This design was run with modified .lib files in place of the original ASAP7 PDK's. Gate delays, capacitances and power were changed (see the excerpt below), so these are not the results of the original ASAP7. The PDK's .lef, .gds and wire RC files are unchanged.

--- src/rtl/regfile_scoreboard.sv ---
// Parametrised integer register file with a per-register pending bit and a sequenced
// clear engine that zeroes entries 1..NREG-1, one per cycle, after reset or on request.
module regfile_scoreboard #(
  parameter int unsigned XLEN   = 32,
  parameter int unsigned AW     = 5,
  parameter int unsigned BYPASS = 1
) (
  input  logic            clk,
  input  logic            rst_n,
  input  logic            clr_start,
  output logic            busy,
  input  logic [AW-1:0]   rs1_addr,
  input  logic [AW-1:0]   rs2_addr,
  output logic [XLEN-1:0] rd1_data,
  output logic [XLEN-1:0] rd2_data,
  output logic            pend1,
  output logic            pend2,
  input  logic            we,
  input  logic [AW-1:0]   wa,
  input  logic [XLEN-1:0] wd,
  input  logic            res_en,
  input  logic [AW-1:0]   res_addr,
  output logic            dbg_state_o,
  output logic [AW-1:0]   dbg_idx_o
);

  localparam int unsigned NREG     = 1 << AW;
  localparam logic [AW-1:0] LAST_IDX = AW'(NREG - 1);
  localparam logic [AW-1:0] FIRST_IDX = AW'(1);

  typedef enum logic {
    S_IDLE  = 1'b0,
    S_CLEAR = 1'b1
  } state_e;

  state_e          state_q, state_d;
  logic [AW-1:0]   idx_q, idx_d;
  logic [XLEN-1:0] mem_q [NREG];
  logic [NREG-1:0] pend_q, pend_d;

  logic clr_go;
  logic mem_clr;
  logic wr_en;
  logic res_ok;

  // ---------------------------------------------------------------------------
  // Clear sequencer: state register / next-state / outputs
  // ---------------------------------------------------------------------------
  always_ff @(posedge clk or negedge rst_n) begin
    if (!rst_n) begin
      state_q <= S_CLEAR;
      idx_q   <= FIRST_IDX;
    end else begin
      state_q <= state_d;
      idx_q   <= idx_d;
    end
  end

  always_comb begin
    state_d = state_q;
    idx_d   = idx_q;
    case (state_q)
      S_IDLE: begin
        if (clr_start) begin
          state_d = S_CLEAR;
          idx_d   = FIRST_IDX;
        end
      end
      S_CLEAR: begin
        idx_d = idx_q + FIRST_IDX;
        if (idx_q == LAST_IDX) begin
          state_d = S_IDLE;
        end
      end
      default: begin
        state_d = S_IDLE;
      end
    endcase
  end

  always_comb begin
    busy    = (state_q == S_CLEAR);
    mem_clr = (state_q == S_CLEAR);
    clr_go  = (state_q == S_IDLE) && clr_start;
  end

  assign dbg_state_o = state_q;
  assign dbg_idx_o   = idx_q;

  // ---------------------------------------------------------------------------
  // Storage: no reset; the sequencer is the only thing that zeroes it
  // ---------------------------------------------------------------------------
  assign wr_en  = we && !busy && (wa != '0);
  assign res_ok = res_en && !busy && (res_addr != '0);

  always_ff @(posedge clk) begin
    if (mem_clr) begin
      mem_q[idx_q] <= '0;
    end else if (wr_en) begin
      mem_q[wa] <= wd;
    end
  end

  // ---------------------------------------------------------------------------
  // Pending bits: a release and a reservation to the same register leave it set,
  // because the reservation belongs to the newer instruction.
  // ---------------------------------------------------------------------------
  always_comb begin
    pend_d = pend_q;
    if (clr_go) begin
      pend_d = '0;
    end else begin
      if (wr_en) begin
        pend_d[wa] = 1'b0;
      end
      if (res_ok) begin
        pend_d[res_addr] = 1'b1;
      end
    end
    pend_d[0] = 1'b0;
  end

  always_ff @(posedge clk or negedge rst_n) begin
    if (!rst_n) begin
      pend_q <= '0;
    end else begin
      pend_q <= pend_d;
    end
  end

  // ---------------------------------------------------------------------------
  // Read ports (combinational)
  // ---------------------------------------------------------------------------
  always_comb begin
    rd1_data = '0;
    pend1    = 1'b0;
    if ((rs1_addr != '0) && !busy) begin
      if ((BYPASS != 0) && we && (wa == rs1_addr)) begin
        rd1_data = wd;
      end else begin
        rd1_data = mem_q[rs1_addr];
      end
      pend1 = pend_q[rs1_addr];
      if ((BYPASS != 0) && we && (wa == rs1_addr) && !(res_en && (res_addr == rs1_addr))) begin
        pend1 = 1'b0;
      end
    end
  end

  always_comb begin
    rd2_data = '0;
    pend2    = 1'b0;
    if ((rs2_addr != '0) && !busy) begin
      if ((BYPASS != 0) && we && (wa == rs2_addr)) begin
        rd2_data = wd;
      end else begin
        rd2_data = mem_q[rs2_addr];
      end
      pend2 = pend_q[rs2_addr];
      if ((BYPASS != 0) && we && (wa == rs2_addr) && !(res_en && (res_addr == rs2_addr))) begin
        pend2 = 1'b0;
      end
    end
  end

  // ---------------------------------------------------------------------------
  // Structural invariants
  // ---------------------------------------------------------------------------
  a_pend0_zero: assert property (@(posedge clk) disable iff (!rst_n) pend_q[0] == 1'b0);
  a_idx_nonzero: assert property (@(posedge clk) disable iff (!rst_n)
    (state_q == S_CLEAR) |-> (idx_q != '0));

endmodule

--- config.mk ---
export PLATFORM = asap7
export DESIGN_NAME = regfile_scoreboard
export DESIGN_NICKNAME = d
export VERILOG_FILES = /design/src/rtl/regfile_scoreboard.sv
export SDC_FILE = /design/constraint.sdc
export NUM_CORES = 1
export LEC_CHECK = 0
export ABC_AREA = 0
export BC_NLDM_LIB_FILES = /design/modified/asap7sc7p5t_AO_RVT_FF_nldm_211120.lib /design/modified/asap7sc7p5t_INVBUF_RVT_FF_nldm_220122.lib /design/modified/asap7sc7p5t_OA_RVT_FF_nldm_211120.lib /design/modified/asap7sc7p5t_SIMPLE_RVT_FF_nldm_211120.lib /design/modified/asap7sc7p5t_SEQ_RVT_FF_nldm_220123.lib
export CAP_MARGIN = 10
export CORE_MARGIN = 1
export CORE_UTILIZATION = 50
export CORNER = BC
export DETAILED_ROUTE_END_ITERATION = 8
export DONT_BUFFER_PORTS = 1
export GPL_TIMING_DRIVEN = 0
export PLACE_DENSITY_LB_ADDON = 0.12
export SYNTH_ARGS = -nofsm -noshare
export SYNTH_HDL_FRONTEND = slang
export SYNTH_SLANG_ARGS = --single-unit
--- constraint.sdc ---
# times in ps, capacitances in fF
create_clock -name clk -period 435 [get_ports clk]
set_input_delay 43.5 -clock clk [delete_from_list [all_inputs] [get_ports clk]]
set_output_delay 43.5 -clock clk [all_outputs]
set_load 5 [all_outputs]
--- asap7_excerpts/config.mk ---
# Excerpt of asap7/config.mk
# The design's config.mk overrides what is set with ?=.
export DONT_USE_CELLS          = *x1p*_ASAP7* *xp*_ASAP7*
export DONT_USE_CELLS          += SDF* ICG*
export IO_PLACER_H             ?= M4
export IO_PLACER_V             ?= M5
export PLACE_DENSITY ?= 0.60
export MIN_ROUTING_LAYER       ?= M2
export MIN_CLK_ROUTING_LAYER   ?= M4
export MAX_ROUTING_LAYER       ?= M7
--- asap7_excerpts/tech.lef ---
# Excerpt of asap7/lef/asap7_tech_1x_201209.lef
LAYER M1
  TYPE ROUTING ;
  DIRECTION VERTICAL ;
  PITCH 0.036 ;
  WIDTH 0.018 ;
END M1
LAYER M2
  TYPE ROUTING ;
  DIRECTION HORIZONTAL ;
  WIDTH 0.018 ;
  PITCH 0.045 0.036 ;
END M2
LAYER M3
  TYPE ROUTING ;
  DIRECTION VERTICAL ;
  PITCH 0.036 ;
  WIDTH 0.018 ;
END M3
LAYER M4
  TYPE ROUTING ;
  DIRECTION HORIZONTAL ;
  PITCH 0.048 ;
  WIDTH 0.024 ;
END M4
LAYER M5
  TYPE ROUTING ;
  DIRECTION VERTICAL ;
  PITCH 0.048 ;
  WIDTH 0.024 ;
END M5
LAYER M6
  TYPE ROUTING ;
  DIRECTION HORIZONTAL ;
  PITCH 0.064 ;
  WIDTH 0.032 ;
END M6
LAYER M7
  TYPE ROUTING ;
  DIRECTION VERTICAL ;
  PITCH 0.064 ;
  WIDTH 0.032 ;
  TYPE ROUTING ;
  DIRECTION VERTICAL ;
END M7
# Excerpt of asap7/lef/asap7sc7p5t_28_R_1x_220121a.lef
SITE asap7sc7p5t
  CLASS CORE ;
  SIZE 0.054 BY 0.270 ;
END asap7sc7p5t
--- asap7_excerpts/setRC.tcl ---
# Excerpt of asap7/setRC.tcl
# kohm/um and fF/um, for estimates until the routed wires are extracted.
set_layer_rc -layer M2 -resistance 4.62311E-02 -capacitance 1.84542E-01
set_layer_rc -layer M3 -resistance 3.63251E-02 -capacitance 1.53955E-01
set_layer_rc -layer M4 -resistance 2.03083E-02 -capacitance 1.89434E-01
set_layer_rc -layer M5 -resistance 1.93005E-02 -capacitance 1.71593E-01
set_layer_rc -layer M6 -resistance 1.18619E-02 -capacitance 1.76146E-01
set_layer_rc -layer M7 -resistance 1.25311E-02 -capacitance 1.47030E-01
set_wire_rc -signal -resistance 3.23151E-02 -capacitance 1.73323E-01
set_wire_rc -clock -resistance 5.13971E-02 -capacitance 1.44549E-01
--- asap7_excerpts/modified/cells.lib ---
/* modified .lib: these are not the original PDK's values */
/* Excerpt of the modified library that the flow read. It holds, for a selection of cell families,
   the type with the most total area after synthesis of run 1. Some cells of the worst setup path
   after layout of run 1 are included. Delay tables are given for some arcs of that path, cut to the
   rows and columns near its slews and loads. Of an arc's conditions, only those that set its delay
   on the path are kept. Further tables are examples, with their first few index points only. All
   files have the units and conditions of the first. Other cells, attributes and tables are omitted.
   */
/* /design/modified/asap7sc7p5t_AO_RVT_FF_nldm_211120.lib (modified) */
library (asap7sc7p5t_AO_RVT_FF_nldm_211120) {
  delay_model : table_lookup;
  capacitive_load_unit (1,ff);
  leakage_power_unit : "1pW";
  time_unit : "1ps";
  voltage_unit : "1V";
  nom_voltage : 0.77;
  lu_table_template (delay_template_7x7_x1) {
    variable_1 : input_net_transition;
    variable_2 : total_output_net_capacitance;
  }
  power_lut_template (power_template_7x7_x1) {
    variable_1 : input_transition_time;
    variable_2 : total_output_net_capacitance;
  }
  cell (AO21x1_ASAP7_75t_R) {
    area : 0.08748;
    leakage_power () {
      value : 124.663;
    }
    pin (Y) {
      direction : output;
      function : "(A1 * A2) + (B)";
      internal_power () {
        related_pin : "B";
        when : "(!A1 * !A2)";
        rise_power (power_template_7x7_x1) {
          index_1 ("5, 10, 20");
          index_2 ("0.72, 1.44, 2.88");
          values ( \
            "0.137019, 0.143465, 0.149056", \
            "0.13044, 0.135744, 0.14153", \
            "0.126588, 0.131396, 0.137507" \
          );
        }
      }
    }
    pin (A1) {
      direction : input;
      capacitance : 0.731609;
    }
    pin (A2) {
      direction : input;
      capacitance : 0.748324;
    }
    pin (B) {
      direction : input;
      capacitance : 0.748666;
    }
  }
  cell (AO221x1_ASAP7_75t_R) {
    area : 0.1458;
    pin (Y) {
      direction : output;
      function : "(A1 * A2) + (B1 * B2) + (C)";
      timing () {
        related_pin : "A1";
        timing_sense : positive_unate;
        timing_type : combinational;
        when : "(A2 * !B1 * !B2 * !C)";
        cell_rise (delay_template_7x7_x1) {
          index_1 ("80, 160");
          index_2 ("2.88, 5.76, 11.52");
          values ( \
            "33.9468, 40.1978, 52.2208", \
            "41.8222, 48.0831, 60.0308" \
          );
        }
      }
    }
    pin (A1) {
      direction : input;
      capacitance : 0.61879;
    }
    pin (A2) {
      direction : input;
      capacitance : 0.57845;
    }
    pin (B1) {
      direction : input;
      capacitance : 0.673113;
    }
    pin (B2) {
      direction : input;
      capacitance : 0.634351;
    }
    pin (C) {
      direction : input;
      capacitance : 0.630606;
    }
  }
}
/* /design/modified/asap7sc7p5t_INVBUF_RVT_FF_nldm_220122.lib (modified) */
library (asap7sc7p5t_INVBUF_RVT_FF_nldm_211120) {
  lu_table_template (delay_template_7x7_x1) {
    variable_1 : input_net_transition;
    variable_2 : total_output_net_capacitance;
  }
  cell (BUFx2_ASAP7_75t_R) {
    area : 0.0729;
    leakage_power () {
      value : 96.5462;
    }
    pin (Y) {
      direction : output;
      function : "A";
      timing () {
        related_pin : "A";
        timing_sense : positive_unate;
        timing_type : combinational;
        cell_rise (delay_template_7x7_x1) {
          index_1 ("20, 40, 80");
          index_2 ("11.52, 23.04, 46.08");
          values ( \
            "35.626, 53.0241, 87.6629", \
            "40.0393, 57.4451, 92.0784", \
            "45.6886, 63.2002, 97.8635" \
          );
        }
      }
    }
    pin (A) {
      direction : input;
      capacitance : 0.519338;
    }
  }
  cell (INVx1_ASAP7_75t_R) {
    area : 0.04374;
    leakage_power () {
      value : 69.7987;
    }
    pin (Y) {
      direction : output;
      function : "!A";
      timing () {
        related_pin : "A";
        timing_sense : negative_unate;
        timing_type : combinational;
        cell_fall (delay_template_7x7_x1) {
          index_1 ("20, 40");
          index_2 ("2.88, 5.76, 11.52");
          values ( \
            "15.7948, 23.3741, 37.8789", \
            "20.5637, 29.9749, 44.9976" \
          );
        }
      }
    }
    pin (A) {
      direction : input;
      capacitance : 0.656367;
    }
  }
}
/* /design/modified/asap7sc7p5t_OA_RVT_FF_nldm_211120.lib (modified) */
library (asap7sc7p5t_OA_RVT_FF_nldm_211120) {
  lu_table_template (delay_template_7x7_x1) {
    variable_1 : input_net_transition;
    variable_2 : total_output_net_capacitance;
  }
  cell (OA211x2_ASAP7_75t_R) {
    area : 0.11664;
    leakage_power () {
      value : 173.595;
    }
    pin (Y) {
      direction : output;
      function : "(A1 * B * C) + (A2 * B * C)";
    }
    pin (A1) {
      direction : input;
      capacitance : 0.654811;
    }
    pin (A2) {
      direction : input;
      capacitance : 0.690207;
    }
    pin (B) {
      direction : input;
      capacitance : 0.528791;
    }
    pin (C) {
      direction : input;
      capacitance : 0.541186;
    }
  }
  cell (OA21x2_ASAP7_75t_R) {
    area : 0.10206;
    pin (Y) {
      direction : output;
      function : "(A1 * B) + (A2 * B)";
      timing () {
        related_pin : "B";
        timing_sense : positive_unate;
        timing_type : combinational;
        when : "(A1 * !A2)";
        cell_rise (delay_template_7x7_x1) {
          index_1 ("40, 80");
          index_2 ("2.88, 5.76, 11.52");
          values ( \
            "17.5141, 20.7165, 26.51", \
            "20.4342, 23.6832, 29.4904" \
          );
        }
      }
    }
    pin (A1) {
      direction : input;
      capacitance : 0.748212;
    }
    pin (A2) {
      direction : input;
      capacitance : 0.784673;
    }
    pin (B) {
      direction : input;
      capacitance : 0.769948;
    }
  }
}
/* /design/modified/asap7sc7p5t_SIMPLE_RVT_FF_nldm_211120.lib (modified) */
library (asap7sc7p5t_SIMPLE_RVT_FF_nldm_250407) {
  lu_table_template (delay_template_7x7) {
    variable_1 : input_net_transition;
    variable_2 : total_output_net_capacitance;
  }
  power_lut_template (power_template_7x7) {
    variable_1 : input_transition_time;
    variable_2 : total_output_net_capacitance;
  }
  cell (AND3x1_ASAP7_75t_R) {
    area : 0.08748;
    cell_leakage_power : 122.516;
    leakage_power () {
      value : 122.516;
    }
    pin (Y) {
      direction : output;
      function : "(A * B * C)";
      timing () {
        related_pin : "A";
        timing_sense : positive_unate;
        timing_type : combinational;
        cell_rise (delay_template_7x7) {
          index_1 ("5, 10");
          index_2 ("0.72, 1.44");
          values ( \
            "16.5154, 19.1996", \
            "17.8321, 20.5013" \
          );
        }
      }
    }
    pin (A) {
      direction : input;
      capacitance : 0.842785;
    }
    pin (B) {
      direction : input;
      capacitance : 0.790057;
    }
    pin (C) {
      direction : input;
      capacitance : 0.832588;
    }
  }
  cell (NAND2x1_ASAP7_75t_R) {
    area : 0.08748;
    cell_leakage_power : 146.776;
    leakage_power () {
      value : 146.776;
    }
    pin (Y) {
      direction : output;
      function : "(!A) + (!B)";
      timing () {
        related_pin : "A";
        timing_sense : negative_unate;
        timing_type : combinational;
        cell_rise (delay_template_7x7) {
          index_1 ("5, 10");
          index_2 ("0.72, 1.44, 2.88");
          values ( \
            "9.22838, 11.6111, 16.2427", \
            "11.1788, 13.5758, 18.2389" \
          );
        }
      }
      internal_power () {
        related_pin : "B";
        rise_power (power_template_7x7) {
          index_1 ("5, 10, 20");
          index_2 ("0.72, 1.44");
          values ( \
            "0.258992, 0.283162", \
            "0.236216, 0.257186", \
            "0.228164, 0.240709" \
          );
        }
      }
    }
    pin (A) {
      direction : input;
      capacitance : 1.03582;
    }
    pin (B) {
      direction : input;
      capacitance : 1.03733;
    }
  }
  cell (NOR2x1_ASAP7_75t_R) {
    area : 0.08748;
    cell_leakage_power : 62.3871;
    leakage_power () {
      value : 62.3871;
    }
    pin (Y) {
      direction : output;
      function : "(!A * !B)";
    }
    pin (A) {
      direction : input;
      capacitance : 1.19838;
    }
    pin (B) {
      direction : input;
      capacitance : 1.21461;
    }
  }
  cell (NOR3x1_ASAP7_75t_R) {
    area : 0.16038;
    pin (Y) {
      direction : output;
      function : "(!A * !B * !C)";
      timing () {
        related_pin : "B";
        timing_sense : negative_unate;
        timing_type : combinational;
        cell_rise (delay_template_7x7) {
          index_1 ("10, 20, 40, 80");
          index_2 ("5.76, 11.52");
          values ( \
            "18.6447, 30.9133", \
            "20.6258, 32.9173", \
            "24.3086, 36.8371", \
            "29.72, 44.1116" \
          );
        }
      }
    }
    pin (A) {
      direction : input;
      capacitance : 1.57875;
    }
    pin (B) {
      direction : input;
      capacitance : 1.53614;
    }
    pin (C) {
      direction : input;
      capacitance : 1.49292;
    }
  }
  cell (OR3x1_ASAP7_75t_R) {
    area : 0.08748;
    cell_leakage_power : 71.3506;
    leakage_power () {
      value : 71.3506;
    }
    pin (Y) {
      direction : output;
      function : "(A) + (B) + (C)";
      timing () {
        related_pin : "A";
        timing_sense : positive_unate;
        timing_type : combinational;
        cell_rise (delay_template_7x7) {
          index_1 ("5, 10, 20");
          index_2 ("0.72, 1.44, 2.88");
          values ( \
            "7.98842, 9.65288, 12.7726", \
            "9.11376, 10.7803, 13.9061", \
            "10.6509, 12.3414, 15.51" \
          );
        }
      }
    }
    pin (A) {
      direction : input;
      capacitance : 0.777897;
    }
    pin (B) {
      direction : input;
      capacitance : 0.729693;
    }
    pin (C) {
      direction : input;
      capacitance : 0.769059;
    }
  }
  cell (TIEHIx1_ASAP7_75t_R) {
    area : 0.04374;
    cell_leakage_power : 1.47024;
    leakage_power () {
      value : 1.47024;
    }
    pin (H) {
      direction : output;
      function : "1";
    }
  }
  cell (XOR2x2_ASAP7_75t_R) {
    area : 0.16038;
    cell_leakage_power : 157.72;
    leakage_power () {
      value : 157.72;
    }
    pin (Y) {
      direction : output;
      function : "(A * !B) + (!A * B)";
      timing () {
        related_pin : "A";
        timing_sense : non_unate;
        timing_type : combinational;
        cell_rise (delay_template_7x7) {
          index_1 ("5, 10, 20");
          index_2 ("1.44, 2.88, 5.76");
          values ( \
            "16.6643, 18.5294, 21.7042", \
            "17.7229, 19.5909, 22.7651", \
            "19.5638, 21.4334, 24.6096" \
          );
        }
      }
    }
    pin (A) {
      direction : input;
      capacitance : 1.1452;
    }
    pin (B) {
      direction : input;
      capacitance : 1.244;
    }
  }
}
/* /design/modified/asap7sc7p5t_SEQ_RVT_FF_nldm_220123.lib (modified) */
library (asap7sc7p5t_SEQ_RVT_FF_nldm_220123) {
  lu_table_template (delay_template_7x7) {
    variable_1 : input_net_transition;
    variable_2 : total_output_net_capacitance;
  }
  power_lut_template (passive_power_template_7x1) {
    variable_1 : input_transition_time;
  }
  cell (DFFASRHQNx1_ASAP7_75t_R) {
    area : 0.37908;
    pin (QN) {
      direction : output;
      function : "IQN";
      timing () {
        related_pin : "CLK";
        timing_sense : non_unate;
        timing_type : rising_edge;
        cell_rise (delay_template_7x7) {
          index_1 ("5, 10, 20");
          index_2 ("0.72, 1.44, 2.88");
          values ( \
            "47.6576, 52.2138, 59.734", \
            "49.6121, 54.1813, 61.7051", \
            "53.1052, 57.6749, 65.198" \
          );
        }
      }
    }
    pin (CLK) {
      direction : input;
      capacitance : 0.633972;
    }
    pin (D) {
      direction : input;
      capacitance : 0.785521;
    }
    pin (RESETN) {
      direction : input;
      capacitance : 1.01167;
    }
    pin (SETN) {
      direction : input;
      capacitance : 1.46722;
    }
    ff (IQN,IQNN) {
      clear : "!SETN";
      clocked_on : "CLK";
      next_state : "!D";
      preset : "!RESETN";
    }
  }
  cell (DFFHQNx1_ASAP7_75t_R) {
    area : 0.2916;
    leakage_power () {
      value : 204.949;
    }
    pin (QN) {
      direction : output;
      function : "IQN";
    }
    pin (CLK) {
      direction : input;
      capacitance : 0.657733;
      internal_power () {
        when : "(!D * !QN)";
        fall_power (passive_power_template_7x1) {
          index_1 ("5, 10");
          values ( \
            "0.686142, 0.680603" \
          );
        }
      }
    }
    pin (D) {
      direction : input;
      capacitance : 0.782901;
    }
    ff (IQN,IQNN) {
      clocked_on : "CLK";
      next_state : "!D";
    }
  }
}
# results with the modified .lib
; Yosys cells after proc, flatten, opt, wreduce, memory -nomap -nowiden
; Memory sizes are Yosys's and may differ from the RTL's.
; Index checks and enable logic that the tools add are counted.
[word_totals]
n_memories = 1
wordCells = 77
ram_bits = 1024
register_bits = 37
[op_classes]
muxes = 33
n_bitwise = 4
eq_ne = 6
magnitude_cmp = 6
addsub = 1
reduce_logical = 23
[mem_list]
columns = memory, words, width, rd, rd_ports_with_merged_regs, wr, line
row1 = mem_q, 32, 32, 2, 0, 1, 38  ; logic [XLEN-1:0] mem_q [NREG];
[op_table]
columns = cell, n
row1 = 2-to-1 mux 32 bit, 9
row2 = AND 32 bit, 1
row3 = NOT 32 bit, 1
row4 = bitwise OR 32 bit, 1
row5 = OR reduction 32 bit, 1
row6 = < comparator 5 x 6 -> 1 bit (second input constant), 4
row7 = == test 5 bit, 4
row8 = nonzero test 5 bit, 4
row9 = 2-to-1 mux 1 bit, 16
row10 = logical AND 1 bit, 15
row11 = binary-select mux 1 bit (select 5 bit), 2
row12 = demux 1 bit (select 5 bit), 2
row13 = >= comparator 5 x 1 -> 1 bit (second input constant), 2
row14 = 2-to-1 mux 5 bit, 2
row15 = case mux 5 bit (2 select lines), 1
row16 = adder 5 x 1 -> 5 bit (second input constant), 1
row17 = == test 5 bit (second input constant), 1
row18 = logical NOT 1 bit, 3
row19 = != test 2 bit (second input constant), 1
row20 = case mux 1 bit (2 select lines), 1
row21 = NOT 1 bit, 1

; Longest topological paths before layout
; Gate-level depths: netlist of run 1.
[depth]
ltp_word = 11
mapped_depth = 12
ltp_nobuf = 6

; Worst setup path before layout of run 1
; No wires, ideal clock.
[synth_timing]
path_kind = input port to flip-flop
from = in wa[1]
to = mem mem_q[19][10]
cell_stages = 11
path_slack_ps = 161.1
path_buffers = 5
t_arrival_ps = 254.6
setup_ps = 19.2
path_cell_list = BUFx2 -> OR5x1 -> BUFx6f -> AOI21x1 -> NOR2x1 -> BUFx3 -> OR4x1 -> BUFx3 -> BUFx3 -> NAND2x1 -> OA21x2
[synth_via]
elab_chain_cells = 7
[synth_lines]
columns = item, line
row1 = "start, declared", 19  ; input logic [AW-1:0] wa,
row2 = nonzero test 5 bit, 93  ; assign wr_en = we && !busy && (wa != '0);
row3 = logical AND 1 bit, 93
row4 = 2-to-1 mux 1 bit, 99  ; end else if (wr_en) begin
row5 = 2-to-1 mux 1 bit, 97  ; if (mem_clr) begin
row6 = 2-to-1 mux 1 bit (implied by the code), 100  ; mem_q[wa] <= wd;
row7 = OR reduction 32 bit (no source line), -
row8 = "2-to-1 mux 32 bit (no source line), or another cell as far along", -
row9 = "end, declared", 38
; Parallel ways exist; a longest one is shown, timed or not.

; Worst setup path in the final report of run 1
[layout_timing]
from = reg state_q, in the netlist busy
to = out rd1_data[19]
[layout_via]
elab_chain_cells = 3
[layout_lines]
columns = item, line
row1 = "start, declared", 36  ; state_e state_q, state_d;
row2 = "start signal, assigned", 54  ; state_q <= state_d;
row3 = logical NOT 1 bit, 137  ; if ((rs1_addr != '0) && !busy) begin
row4 = logical AND 1 bit, 137
row5 = 2-to-1 mux 32 bit, 137
row6 = "end, declared", 14  ; output logic [XLEN-1:0] rd1_data,
; No other way between the ends.

; Use of the excerpt's cells after synthesis of run 1
[synth_cell_usage]
columns = lib_cell, n, total_area_um2
row1 = DFFHQNx1, 1024, 298.598
row2 = NAND2x1, 1261, 110.312
row3 = AO21x1, 1192, 104.276
row4 = OA211x2, 670, 78.149
row5 = OA21x2, 724, 73.891
row6 = NOR2x1, 829, 72.521
row7 = BUFx2, 610, 44.469
row8 = INVx1, 557, 24.363
row9 = DFFASRHQNx1, 37, 14.026
row10 = OR3x1, 156, 13.647
row11 = AND3x1, 128, 11.197
row12 = AO221x1, 66, 9.623
row13 = XOR2x2, 7, 1.123
row14 = NOR3x1, 4, 0.642
row15 = TIEHIx1, 1, 0.044
row16 = types not in the excerpt (25), 467, 53.363
row17 = all cells, 7733, 910.244

; Slew, load and delay along the final worst setup path of run 1
; With extracted wires. A load is pins plus wire; the timer also models wire resistance, so a delay can differ from the table's value at that load.
[layout_launch]
path_kind = flip-flop to output port
launch_clk_at_ps = 87.9
[layout_path_arcs]
columns = lib_cell, arc, edge_in_out, input_wire_delay_ps, in_slew_ps, fanout, load_cap_fF, arc_delay_ps
row1 = DFFASRHQNx1, CLK -> QN, rise -> rise, 0.0, 15.6, 3, 2.79, 63.1
row2 = BUFx2, A -> Y, rise -> rise, 0.2, 34.8, 10, 12.15, 39.1
row3 = OA21x2, B -> Y, rise -> rise, 2.2, 47.3, 7, 11.43, 25.7
row4 = INVx1, A -> Y, rise -> fall, 1.0, 29.8, 2, 3.17, 18.9
row5 = NOR3x1, B -> Y, fall -> rise, 0.2, 24.7, 5, 7.84, 25.1
row6 = BUFx2, A -> Y, rise -> rise, 2.3, 48.5, 10, 21.00, 48.0
row7 = AO221x1, A1 -> Y, rise -> rise, 16.9, 96.2, 1, 6.50, 42.6
[layout_capture]
t_arrival_ps = 374.6
t_required_ps = 391.5
path_slack_ps = 16.9

# results with the modified .lib
==> results of run 1 <==
## worst reg2reg max path, stage by stage (launching register included)
cell and delay (ps):
DFFASRHQNx1 63, BUFx2 39, AND3x1 46, AOI21x1 35
NAND3x2 62, BUFx2 56, OA21x2 40
## power by group through the flow
stage / clock network, mW / registers (mW) / logic (mW)
after floorplan: 0 / 7.94 / 7.05
after global placement: 0 / 8.07 / 8.10
after detailed placement: 0 / 8.08 / 8.17
after CTS: 4.19 / 7.97 / 8.26
after global routing: 4.30 / 8.06 / 8.62
final: 4.22 / 7.98 / 8.47
## placed cells by master (no fill, tap or decap), types with 7 or more instances in the layout
cell	Yosys	layout
NAND2x1	1261	1261
AO21x1	1192	1192
DFFHQNx1	1024	1024
NOR2x1	829	829
BUFx2	610	785
OA21x2	724	724
OA211x2	670	670
INVx1	557	569
AO21x2	167	167
OR3x1	156	156
AND3x1	128	128
BUFx3	74	74
AO221x1	66	66
BUFx24	0	64
AND4x1	43	43
BUFx4f	41	41
DFFASRHQNx1	37	37
TIEHIx1	1	37
AND2x2	25	25
BUFx12f	24	24
AOI21x1	23	23
OR4x1	14	14
INVx2	0	14
BUFx6f	12	12
BUFx16f	0	9
INVx3	0	8
XOR2x2	7	7
## worst max path at each step
stage / end / slack (ps)
after floorplan: mem_q[19][10]$_DFFE_PP_ / 161
after global placement: rd1_data[29] / 63
after detailed placement: rd1_data[29] / 63
after CTS: rd1_data[16] / 10
after global routing: rd1_data[18] / 9
final: rd1_data[19] / 17
## sequential cells by signal, indices dropped and copies added (netlist names)
name       flops
mem_q       1024
pend_q        31
busy           1
dbg_idx_o      5
## area by class of cell
| cell class | instances | area (um^2) |
|---|---|---|
| tie cells | 37 | 1.618 |
| repair buffers | 175 | 12.76 |
| clock buffers | 75 | 31.23 |
| plain buffers | 761 | 63.77 |
| multi-input cells | 5353 | 509.4 |
| fillers | 9878 | 833.4 |
| well taps | 393 | 11.46 |
| flip-flops and latches | 1061 | 312.6 |
| inverters | 557 | 24.36 |
| clock inverters | 52 | 5.424 |
## stage by stage
stage	total power, mW	hold slack, ps
CTS	20.42	0.02691
global route	20.98	7.071
floorplan	14.99	10.23
global placement	16.17	24.30
finish	20.67	13.23
detailed placement	16.24	24.57
## metal layers
metal	part of all wire (%)	vias up
M1	-	26580
M2	29	44660
M3	43	10200
M4	21	1784
M5	6.6	215
M6	0.68	37
M7	0.39	-
## cell families (layout without fill, tap and decap cells)
group,count (synthesis),after routing,share of synthesized area [%]
AOI/OAI and AO/OA,2865,2865,31.72
and+or+nand+nor,2480,2480,24.11
other,1,37,0.004805
DFF,1061,1061,34.35
xor gates and xnor gates,8,8,0.1410
buffers and inverters,1318,1620,9.683
==> summary.txt, run 1 <==
Run status
  – Status: completed

Clock tree
  – CTS Root Cell: BUFx16f
  – Max clock buf depth: 3
  – Clock-pin slew on the worst setup and hold paths: 25 ps
  – H-tree Lvls: 3
  – Setup bufs post-CTS: 0
  – Post-cts sizing count: 0
  – Inserted Clock Buffers: 70
  – Clock Sinks: 1061
  – Worst-Skew Late Latency: 88 ps
  – Cts hold-fix bufs: 175
  – CTS tree: done

Min path
  – Hold depth: 4
  – Sink of the worst hold path: mem_q[11][1]$_DFFE_PP_
  – Hold Crit Start: wd[1]
  – Hold Crit Class: input port to flip-flop

Global route
  – Busiest layer in global routing: M2
  – Wire length of the first global-routing pass: 51710 um
  – GR Util M3: 42.55%
  – GR Overflow Total: 0
  – GR Layer Usage M2: 46.61%
  – GRT M4 Usage: 15.15%
  – Pin count of the biggest net entering global routing: 36
  – Total Routing Usage GR: 23.03%
  – Vias in the first global route: 66600

Run
  – Count of max-cap constraint violations: 0

Logic synthesis
  – Most common cell in the netlist: NAND2x1
  – Yosys top cell area share: 32.80%
  – Avg Cell Area, Syn: 0.1177 um^2
  – Yosys warning total: 1
  – Main area contributors after synthesis: DFFHQNx1, NAND2x1, AO21x1
  – Post-synth top area cell: DFFHQNx1
  – Post-synth top cells: NAND2x1, AO21x1, DFFHQNx1
  – Distinct cell type count after synthesis: 40
  – Sequential area share after synthesis: 34.35%
  – Cell area after synthesis: 910.2 um^2
  – Register bit total from synthesis: 1061
  – Async SR Flop Fraction: 3.487%
  – Post-Synthesis Cells: 7733
  – Synth Flop Type: DFFHQNx1

Routing
  – Pre-antenna DRT Iters: 6
  – WL M4: 8373 um
  – Final wirelength: 40430 um
  – WL per Instance: 4.776 um
  – Routed Antenna Nets: 0
  – Starting DRT DRC Count: 2119
  – Via count: 83480
  – WL M3: 17340 um
  – Wl on M2: 11620 um
  – Vias per cell: 9.863
  – # DRC: 0

Worst setup path
  – Top delay family on crit path: buffers and inverters
  – R2r startpoint: busy$_DFF_PN1_
  – CP required: 392 ps
  – Crit. path cell count: 6
  – Worst Path Arrival: 375 ps
  – Critical Path Fanout Max: 10
  – CP dominant cell by count: BUFx2
  – Buf+Inv Stages, Crit Path: 3
  – Crit-path max cell delay: 63 ps
  – Register-to-Register Path Depth: 6
  – CP cell instances: BUFx2, OA21x2, INVx1, NOR3x1, BUFx2, AO221x1
  – CP Capture Type: primary output
  – Worst setup path category: flip-flop to primary output
  – RR Endpoint: mem_q[2][12]$_DFFE_PP_
  – CP max stage cell: DFFASRHQNx1
  – Setup crit start kind: flip-flop
  – Crit path launch: busy$_DFF_PN1_
  – Flop-to-flop setup slack: 82 ps

STA
  – Slew Viols, Final: 0
  – Relative slew slack: 49.15%
  – RSZ-0062 raised after global routing: false
  – Least-Margin Pin Slew: 162.7 ps
  – Fin Setup TNS: 0 ps
  – Final hold viol count: 0
  – Final period util: 96.11%
  – Final Skew: 7.320 ps
  – # setup viols final: 0
  – Fmax: 2392 MHz
  – Final Worst Setup Slack: 16.94 ps
  – Min cycle time layout: 418.1 ps

Power
  – P_sw: 7.836 mW
  – Flop pwr share: 38.6%
  – Clk network pwr share: 20.4%
  – Comb power frac: 41.0%
  – Lkg Pwr: 964.9 nW
  – Pwr Density: 21250 nW/um^2
  – Worst vdd ir: 8.690 mV
  – Net Sw Frac: 37.90%
  – Power Internal: 12.84 mW

Place
  – DP HPWL: 28810 um
  – Pre-CTS setup slack: 62.59 ps
  – Placed Instances: 8162
  – Final Wtd Congestion: 0.7121
  – Placed cell areas: 923.3 um^2
  – I/O Buffers: 0

Die
  – Die Footprint: 1995 um^2
  – Die Ht: 44.67 um
  – Row count: 157
  – Initial core utilization: 50.40%
  – Die X: 44.67 um
  – I/O pin count: 130
  – Core area: 1806 um^2

Final layout
  – Final instance area: 972.7 um^2
  – Final core utilization: 53.86%
  – Final cell count without fillers: 8464
  – Nets@finish: 8073
  – ANT cells: 0
  – Share of cells above drive strength 1: 33.04%
  – Area Overhead vs Synth: 6.860%
Note: power is estimated with default switching activity, not from simulation.
==> run 2: changes to the inputs <==
--- a/config.mk
+++ b/config.mk
@@ -9,7 +9,7 @@
 export BC_NLDM_LIB_FILES = /design/modified/asap7sc7p5t_AO_RVT_FF_nldm_211120.lib /design/modified/asap7sc7p5t_INVBUF_RVT_FF_nldm_220122.lib /design/modified/asap7sc7p5t_OA_RVT_FF_nldm_211120.lib /design/modified/asap7sc7p5t_SIMPLE_RVT_FF_nldm_211120.lib /design/modified/asap7sc7p5t_SEQ_RVT_FF_nldm_220123.lib
 export CAP_MARGIN = 10
 export CORE_MARGIN = 1
-export CORE_UTILIZATION = 50
+export CORE_UTILIZATION = 40
 export CORNER = BC
 export DETAILED_ROUTE_END_ITERATION = 8
 export DONT_BUFFER_PORTS = 1
# results with the modified .lib
==> run 2 against run 1 <==
  * Sequential cell count did not move
  * Clock skew up 3.5 ps
  * Core utilization down 11 points
  * Largest cell class unchanged
  * Highest routed layer unchanged
  * Sequential share of layout area shrank 0.13 points
  * Critical path type unchanged
  * Non-clock buffer count up 8
==> summary.txt, run 2 (synthesis results as in run 1) <==
Place
  – Final Wtd Congestion: 0.6847
  – DP HPWL: 31050 um
  – I/O Buffers: 0

Final layout
  – Max FFs per register: 1024
  – Largest Register: mem_q
  – Commonest non-fill, non-tap cell in the layout: NAND2x1
  – Share of cells above drive strength 1: 33.23%
  – Nets@finish: 8084
  – Most frequent cells in the layout: NAND2x1, AO21x1, DFFHQNx1
  – Area Overhead vs Synth: 7.302%
  – ANT cells: 0

Worst setup path
  – Flop-to-flop setup slack: 74 ps
  – Worst setup path category: flip-flop to primary output
  – Setup crit start kind: flip-flop
  – CP cell instances: BUFx2, OA21x2, INVx1, NOR3x1, BUFx2, AO221x1
  – Critical Path Fanout Max: 10
  – Crit-path max cell delay: 65 ps
  – RR Endpoint: mem_q[2][15]$_DFFE_PP_
  – CP required: 392 ps
  – Crit path launch: busy$_DFF_PN1_
  – CP Capture Type: primary output
  – R2r startpoint: busy$_DFF_PN1_
  – CP dominant cell by count: BUFx2
  – Worst Path Arrival: 382 ps
  – Register-to-Register Path Depth: 6
  – CP max stage cell: DFFASRHQNx1
  – Worst setup endpoint: rd1_data[26]

Routing
  – Routed Antenna Nets: 0
  – WL M4: 7673 um
  – Vias per cell: 9.844
  – Wl on M2: 13930 um
  – Starting DRT DRC Count: 2075
  – Pre-antenna DRT Iters: 6
  – # DRC: 0
  – Via count: 83920
  – Final wirelength: 43580 um
  – WL M3: 19320 um
  – WL per Instance: 5.112 um

Die
  – I/O pin count: 130
  – Row count: 176
  – Die X: 49.70 um
  – Die Ht: 49.70 um
  – Core area: 2263 um^2
  – Initial core utilization: 40.22%
  – Die Footprint: 2470 um^2

Global route
  – GR Layer Usage M2: 41.48%
  – GR Overflow Total: 0
  – Vias in the first global route: 65910
  – Total Routing Usage GR: 20.03%
  – Pin count of the biggest net entering global routing: 36
  – GR Util M3: 38.18%
  – Busiest layer in global routing: M2
  – GRT M4 Usage: 12.13%
  – Wire length of the first global-routing pass: 54980 um

Clock tree
  – Clock-pin slew on the worst setup and hold paths: 20 ps
  – H-tree Lvls: 3
  – CTS tree: done
  – Worst-Skew Late Latency: 93 ps
  – Clock Sinks: 1061
  – Max clock buf depth: 3
  – Setup bufs post-CTS: 0
  – Inserted Clock Buffers: 73
  – CTS Root Cell: BUFx16f

STA
  – RSZ-0062 raised after global routing: false
  – Final period util: 97.76%
  – Final hold viol count: 0
  – Relative slew slack: 48.83%
  – Fmax: 2351 MHz
  – # setup viols final: 0
  – Min cycle time layout: 425.3 ps
  – Least-Margin Pin Slew: 163.8 ps
  – Final Skew: 10.82 ps
  – Slew Viols, Final: 0
  – Fin Setup TNS: 0 ps

Run
  – Count of max-cap constraint violations: 0

Power
  – Worst vdd ir: 6.831 mV
  – Pwr Density: 21380 nW/um^2
  – Pwr Total: 20.88 mW
  – Lkg Pwr: 968.1 nW

Min path
  – Hold Crit Class: input port to flip-flop

Run status
  – Status: completed
[run 2: cell count changes in the layout (fill, tap and decap cells not counted), moves of 2 or more]
| cell | before | now |
|---|---|---|
| BUFx2 | 785 | 792 |
| INVx3 | 8 | 10 |
| CKINVDCx14 | 0 | 2 |
| INVx2 | 14 | 18 |
| INVx1 | 569 | 563 |
[run 2: critical path: cells and delay by family (launching register included)]
kind | cells | cell delay (ps)
DFF | 1 | 65
buffers and inverters | 3 | 117
AOI/OAI and AO/OA | 2 | 65
and+or+nand+nor | 1 | 27
[run 2: how the worst min path moves through the flow]
stage          startpoint                endpoint  slack (ps)  depth (start not counted)
6_report            wa[3]  mem_q[28][2]$_DFFE_PP_          15                          5
3_3_place_gp        rst_n    pend_q[18]$_DFF_PN0_          28                          0
4_1_cts            wd[14]  mem_q[8][14]$_DFFE_PP_        0.02                          6
3_5_place_dp        rst_n    pend_q[18]$_DFF_PN0_          27                          0
5_1_grt             wd[9]   mem_q[8][9]$_DFFE_PP_          10                          6
2_1_floorplan       rst_n          busy$_DFF_PN1_          10                          0
[run 2: where the power goes]
part	internal [mW]	leakage [nW]	switching, mW	total (mW)
Clock	2.57	44.3	1.79	4.36
Combinational	4.03	700	4.51	8.54
Sequential	6.31	223	1.67	7.97
[run 2: layer usage]
| layer | vias up | part of all wire, % |
|---|---|---|
| M3 | 9072 | 44 |
| M6 | 31 | 0.73 |
| M5 | 207 | 5.1 |
| M1 | 26610 | - |
| M7 | - | 0.24 |
| M2 | 46570 | 32 |
| M4 | 1431 | 18 |
[run 2: through the flow]
stage / hold WS (ps) / setup slack, ps / area, um^2 / util (%) / instances
after floorplan: 10.23 / 161.1 / 911.8 / - / 7769
after global routing: 10.42 / 7.035 / 976.7 / 43.15 / 8525
after CTS: 0.02096 / 3.449 / 976.7 / 43.15 / 8525
final: 14.63 / 9.727 / 976.7 / 43.15 / 8525
after global placement: 27.89 / 51.16 / 924.7 / 40.86 / 8210
after detailed placement: 27.03 / 49.74 / 924.7 / 40.86 / 8210
[run 2: layout make-up]
type | instances | area [um^2]
Buffer | 761 | 63.79
Clock buffer | 76 | 31.67
Clock inverter | 56 | 7.013
Fill cell | 12050 | 1287
Inverter | 557 | 24.36
Multi-Input combinational cell | 5353 | 509.4
Sequential cell | 1061 | 312.6
Tap cell | 441 | 12.86
Tie cell | 37 | 1.618
Timing Repair Buffer | 183 | 13.34
[run 2: repair_timing]
item                                    4_1_cts  5_1_grt
resized for setup                             1        0
hold endpoints to repair                   1066        0
endpoints found under the setup margin        7        0
hold buffers                                183        0
==> run 3: changes to the inputs <==
--- a/config.mk
+++ b/config.mk
@@ -14,6 +14,7 @@
 export DETAILED_ROUTE_END_ITERATION = 8
 export DONT_BUFFER_PORTS = 1
 export GPL_TIMING_DRIVEN = 0
+export MAX_ROUTING_LAYER = M5
 export PLACE_DENSITY_LB_ADDON = 0.12
 export SYNTH_ARGS = -nofsm -noshare
 export SYNTH_HDL_FRONTEND = slang
# results with the modified .lib
==> run 3 against run 2 <==
  * Sequential power about the same
  * Hold slack got worse by 3.8 ps
  * Via count increased by 1.2%
  * Clock skew increased by 1.2 ps
  * Combinational power about the same
  * Clock power about the same
  * Highest routed layer is now M5
  * Core utilization about the same
  * Critical endpoint is now rd2_data[19]
==> summary.txt, run 3 (synthesis results as in run 1) <==
STA
  – RSZ-0062 raised after global routing: false
  – Slew Viols, Final: 0
  – Least-Margin Pin Slew: 166.9 ps
  – Min cycle time layout: 430.9 ps
  – # setup viols final: 0
  – Relative slew slack: 47.85%
  – Final Worst Setup Slack: 4.097 ps
  – Final period util: 99.06%
  – Fin Setup TNS: 0 ps
  – Fmax: 2321 MHz
  – Final Skew: 11.97 ps
  – Final hold viol count: 0

Routing
  – WL M4: 6951 um
  – Final wirelength: 43590 um
  – WL per Instance: 5.113 um
  – Max Used Layer: M5
  – Via count: 84940
  – Routed Antenna Nets: 0
  – Wl on M2: 15010 um
  – WL M3: 20140 um
  – Pre-antenna DRT Iters: 5
  – Vias per cell: 9.962
  – # DRC: 0
  – Starting DRT DRC Count: 2189

Clock tree
  – Clock Sinks: 1061
  – CTS Root Cell: BUFx16f
  – H-tree Lvls: 3
  – Max clock buf depth: 3
  – Inserted Clock Buffers: 73
  – CTS tree: done
  – Worst-Skew Late Latency: 97 ps
  – Setup bufs post-CTS: 0
  – Clock-pin slew on the worst setup and hold paths: 19 ps

Final layout
  – # fillers: 12050
  – Max FFs per register: 1024
  – Final cell count without fillers: 8526
  – Largest Register: mem_q
  – Sequential cell area: 312.6 um^2
  – Most frequent cells in the layout: NAND2x1, AO21x1, DFFHQNx1
  – Multi-input gate area: 509.4 um^2
  – ANT cells: 0
  – Share of cells above drive strength 1: 33.23%
  – Nets@finish: 8085
  – Commonest non-fill, non-tap cell in the layout: NAND2x1
  – Area Overhead vs Synth: 7.310%

Power
  – Lkg Pwr: 968.1 nW
  – Pwr Total: 20.89 mW
  – Worst vdd ir: 6.829 mV
  – Pwr Density: 21390 nW/um^2

Place
  – I/O Buffers: 0
  – DP HPWL: 31050 um
  – Placed Instances: 8210
  – Final Wtd Congestion: 0.7806
  – Pre-CTS setup slack: 49.64 ps

Global route
  – Vias in the first global route: 65400
  – GR Overflow Total: 0
  – Pin count of the biggest net entering global routing: 36
  – Wire length of the first global-routing pass: 55470 um
  – Total Routing Usage GR: 26.09%

Worst setup path
  – Setup crit start kind: flip-flop
  – Worst setup endpoint: rd2_data[19]
  – Critical Path Fanout Max: 10
  – Worst setup path category: flip-flop to primary output
  – Register-to-Register Path Depth: 6
  – Crit path launch: busy$_DFF_PN1_
  – CP Capture Type: primary output
  – CP required: 392 ps
  – Flop-to-flop setup slack: 67 ps
  – Worst Path Arrival: 387 ps
  – R2r startpoint: busy$_DFF_PN1_
  – RR Endpoint: mem_q[2][15]$_DFFE_PP_

Min path
  – Hold Crit Class: input port to flip-flop

Die
  – Initial core utilization: 40.22%
  – I/O pin count: 130
  – Die Ht: 49.70 um
  – Die X: 49.70 um
  – Core area: 2263 um^2
  – Die Footprint: 2470 um^2
  – Row count: 176

Run
  – Count of max-cap constraint violations: 0

Run status
  – Status: completed
-- run 3: cell types whose count changed in the layout (fill, tap and decap cells not counted), sizes merged --
cell / change
BUF: +1
-- run 3: area by class of cell --
class                           count  area share (%)
Buffer                            761           6.530
Clock buffer                       76           3.242
Clock inverter                     56          0.7180
Inverter                          557           2.494
Multi-Input combinational cell   5353           52.15
Sequential cell                  1061           32.01
Tap cell                          441           1.317
Tie cell                           37          0.1657
Timing Repair Buffer              184           1.373
-- run 3: layer usage --
metal | GRT usage, % | up-vias
M4 | 8.940 | 1071
M3 | 39.96 | 9158
M7 | - | -
M5 | 3.999 | 0
M6 | - | 0
M1 | - | 26610
M2 | 45.11 | 48100
-- run 3: how the worst min path moves through the flow --
stage / cells past startpoint / slack, ps / from / endpoint
2_1_floorplan: 0 / 10 / rst_n / busy$_DFF_PN1_
3_3_place_gp: 0 / 28 / rst_n / pend_q[18]$_DFF_PN0_
3_5_place_dp: 0 / 27 / rst_n / pend_q[18]$_DFF_PN0_
4_1_cts: 6 / 0.02 / wd[20] / mem_q[8][20]$_DFFE_PP_
5_1_grt: 6 / 11 / wd[20] / mem_q[8][20]$_DFFE_PP_
6_report: 6 / 11 / wd[20] / mem_q[8][20]$_DFFE_PP_
-- run 3: critical path, stage by stage, from the launching register on --
cell,delay [ps]
DFFASRHQNx1,65
BUFx2,40
OA21x2,26
INVx1,20
NOR3x1,26
BUFx2,52
AO221x1,44
-- run 3: repair_timing --
action | in CTS | in global routing
setup endpoints to repair | 7 | 0
hold buffers | 184 | 0
hold endpoints to repair | 1066 | 0
resized for setup | 1 | 0
-- run 3: stage by stage --
stage / area (um^2) / utilization (%) / hold WS [ps]
after floorplan: 911.8 / - / 10.23
after global routing: 976.8 / 43.16 / 10.51
final: 976.8 / 43.16 / 10.85
after CTS: 976.8 / 43.16 / 0.02140
after global placement: 924.7 / 40.86 / 28.12
after detailed placement: 924.7 / 40.86 / 27.26
-- run 3: power by group --
part	leakage, nW	switching, mW	internal (mW)
clock network	44.3	1.79	2.57
registers	223	1.67	6.31
logic	701	4.52	4.03
total	968	7.98	12.9
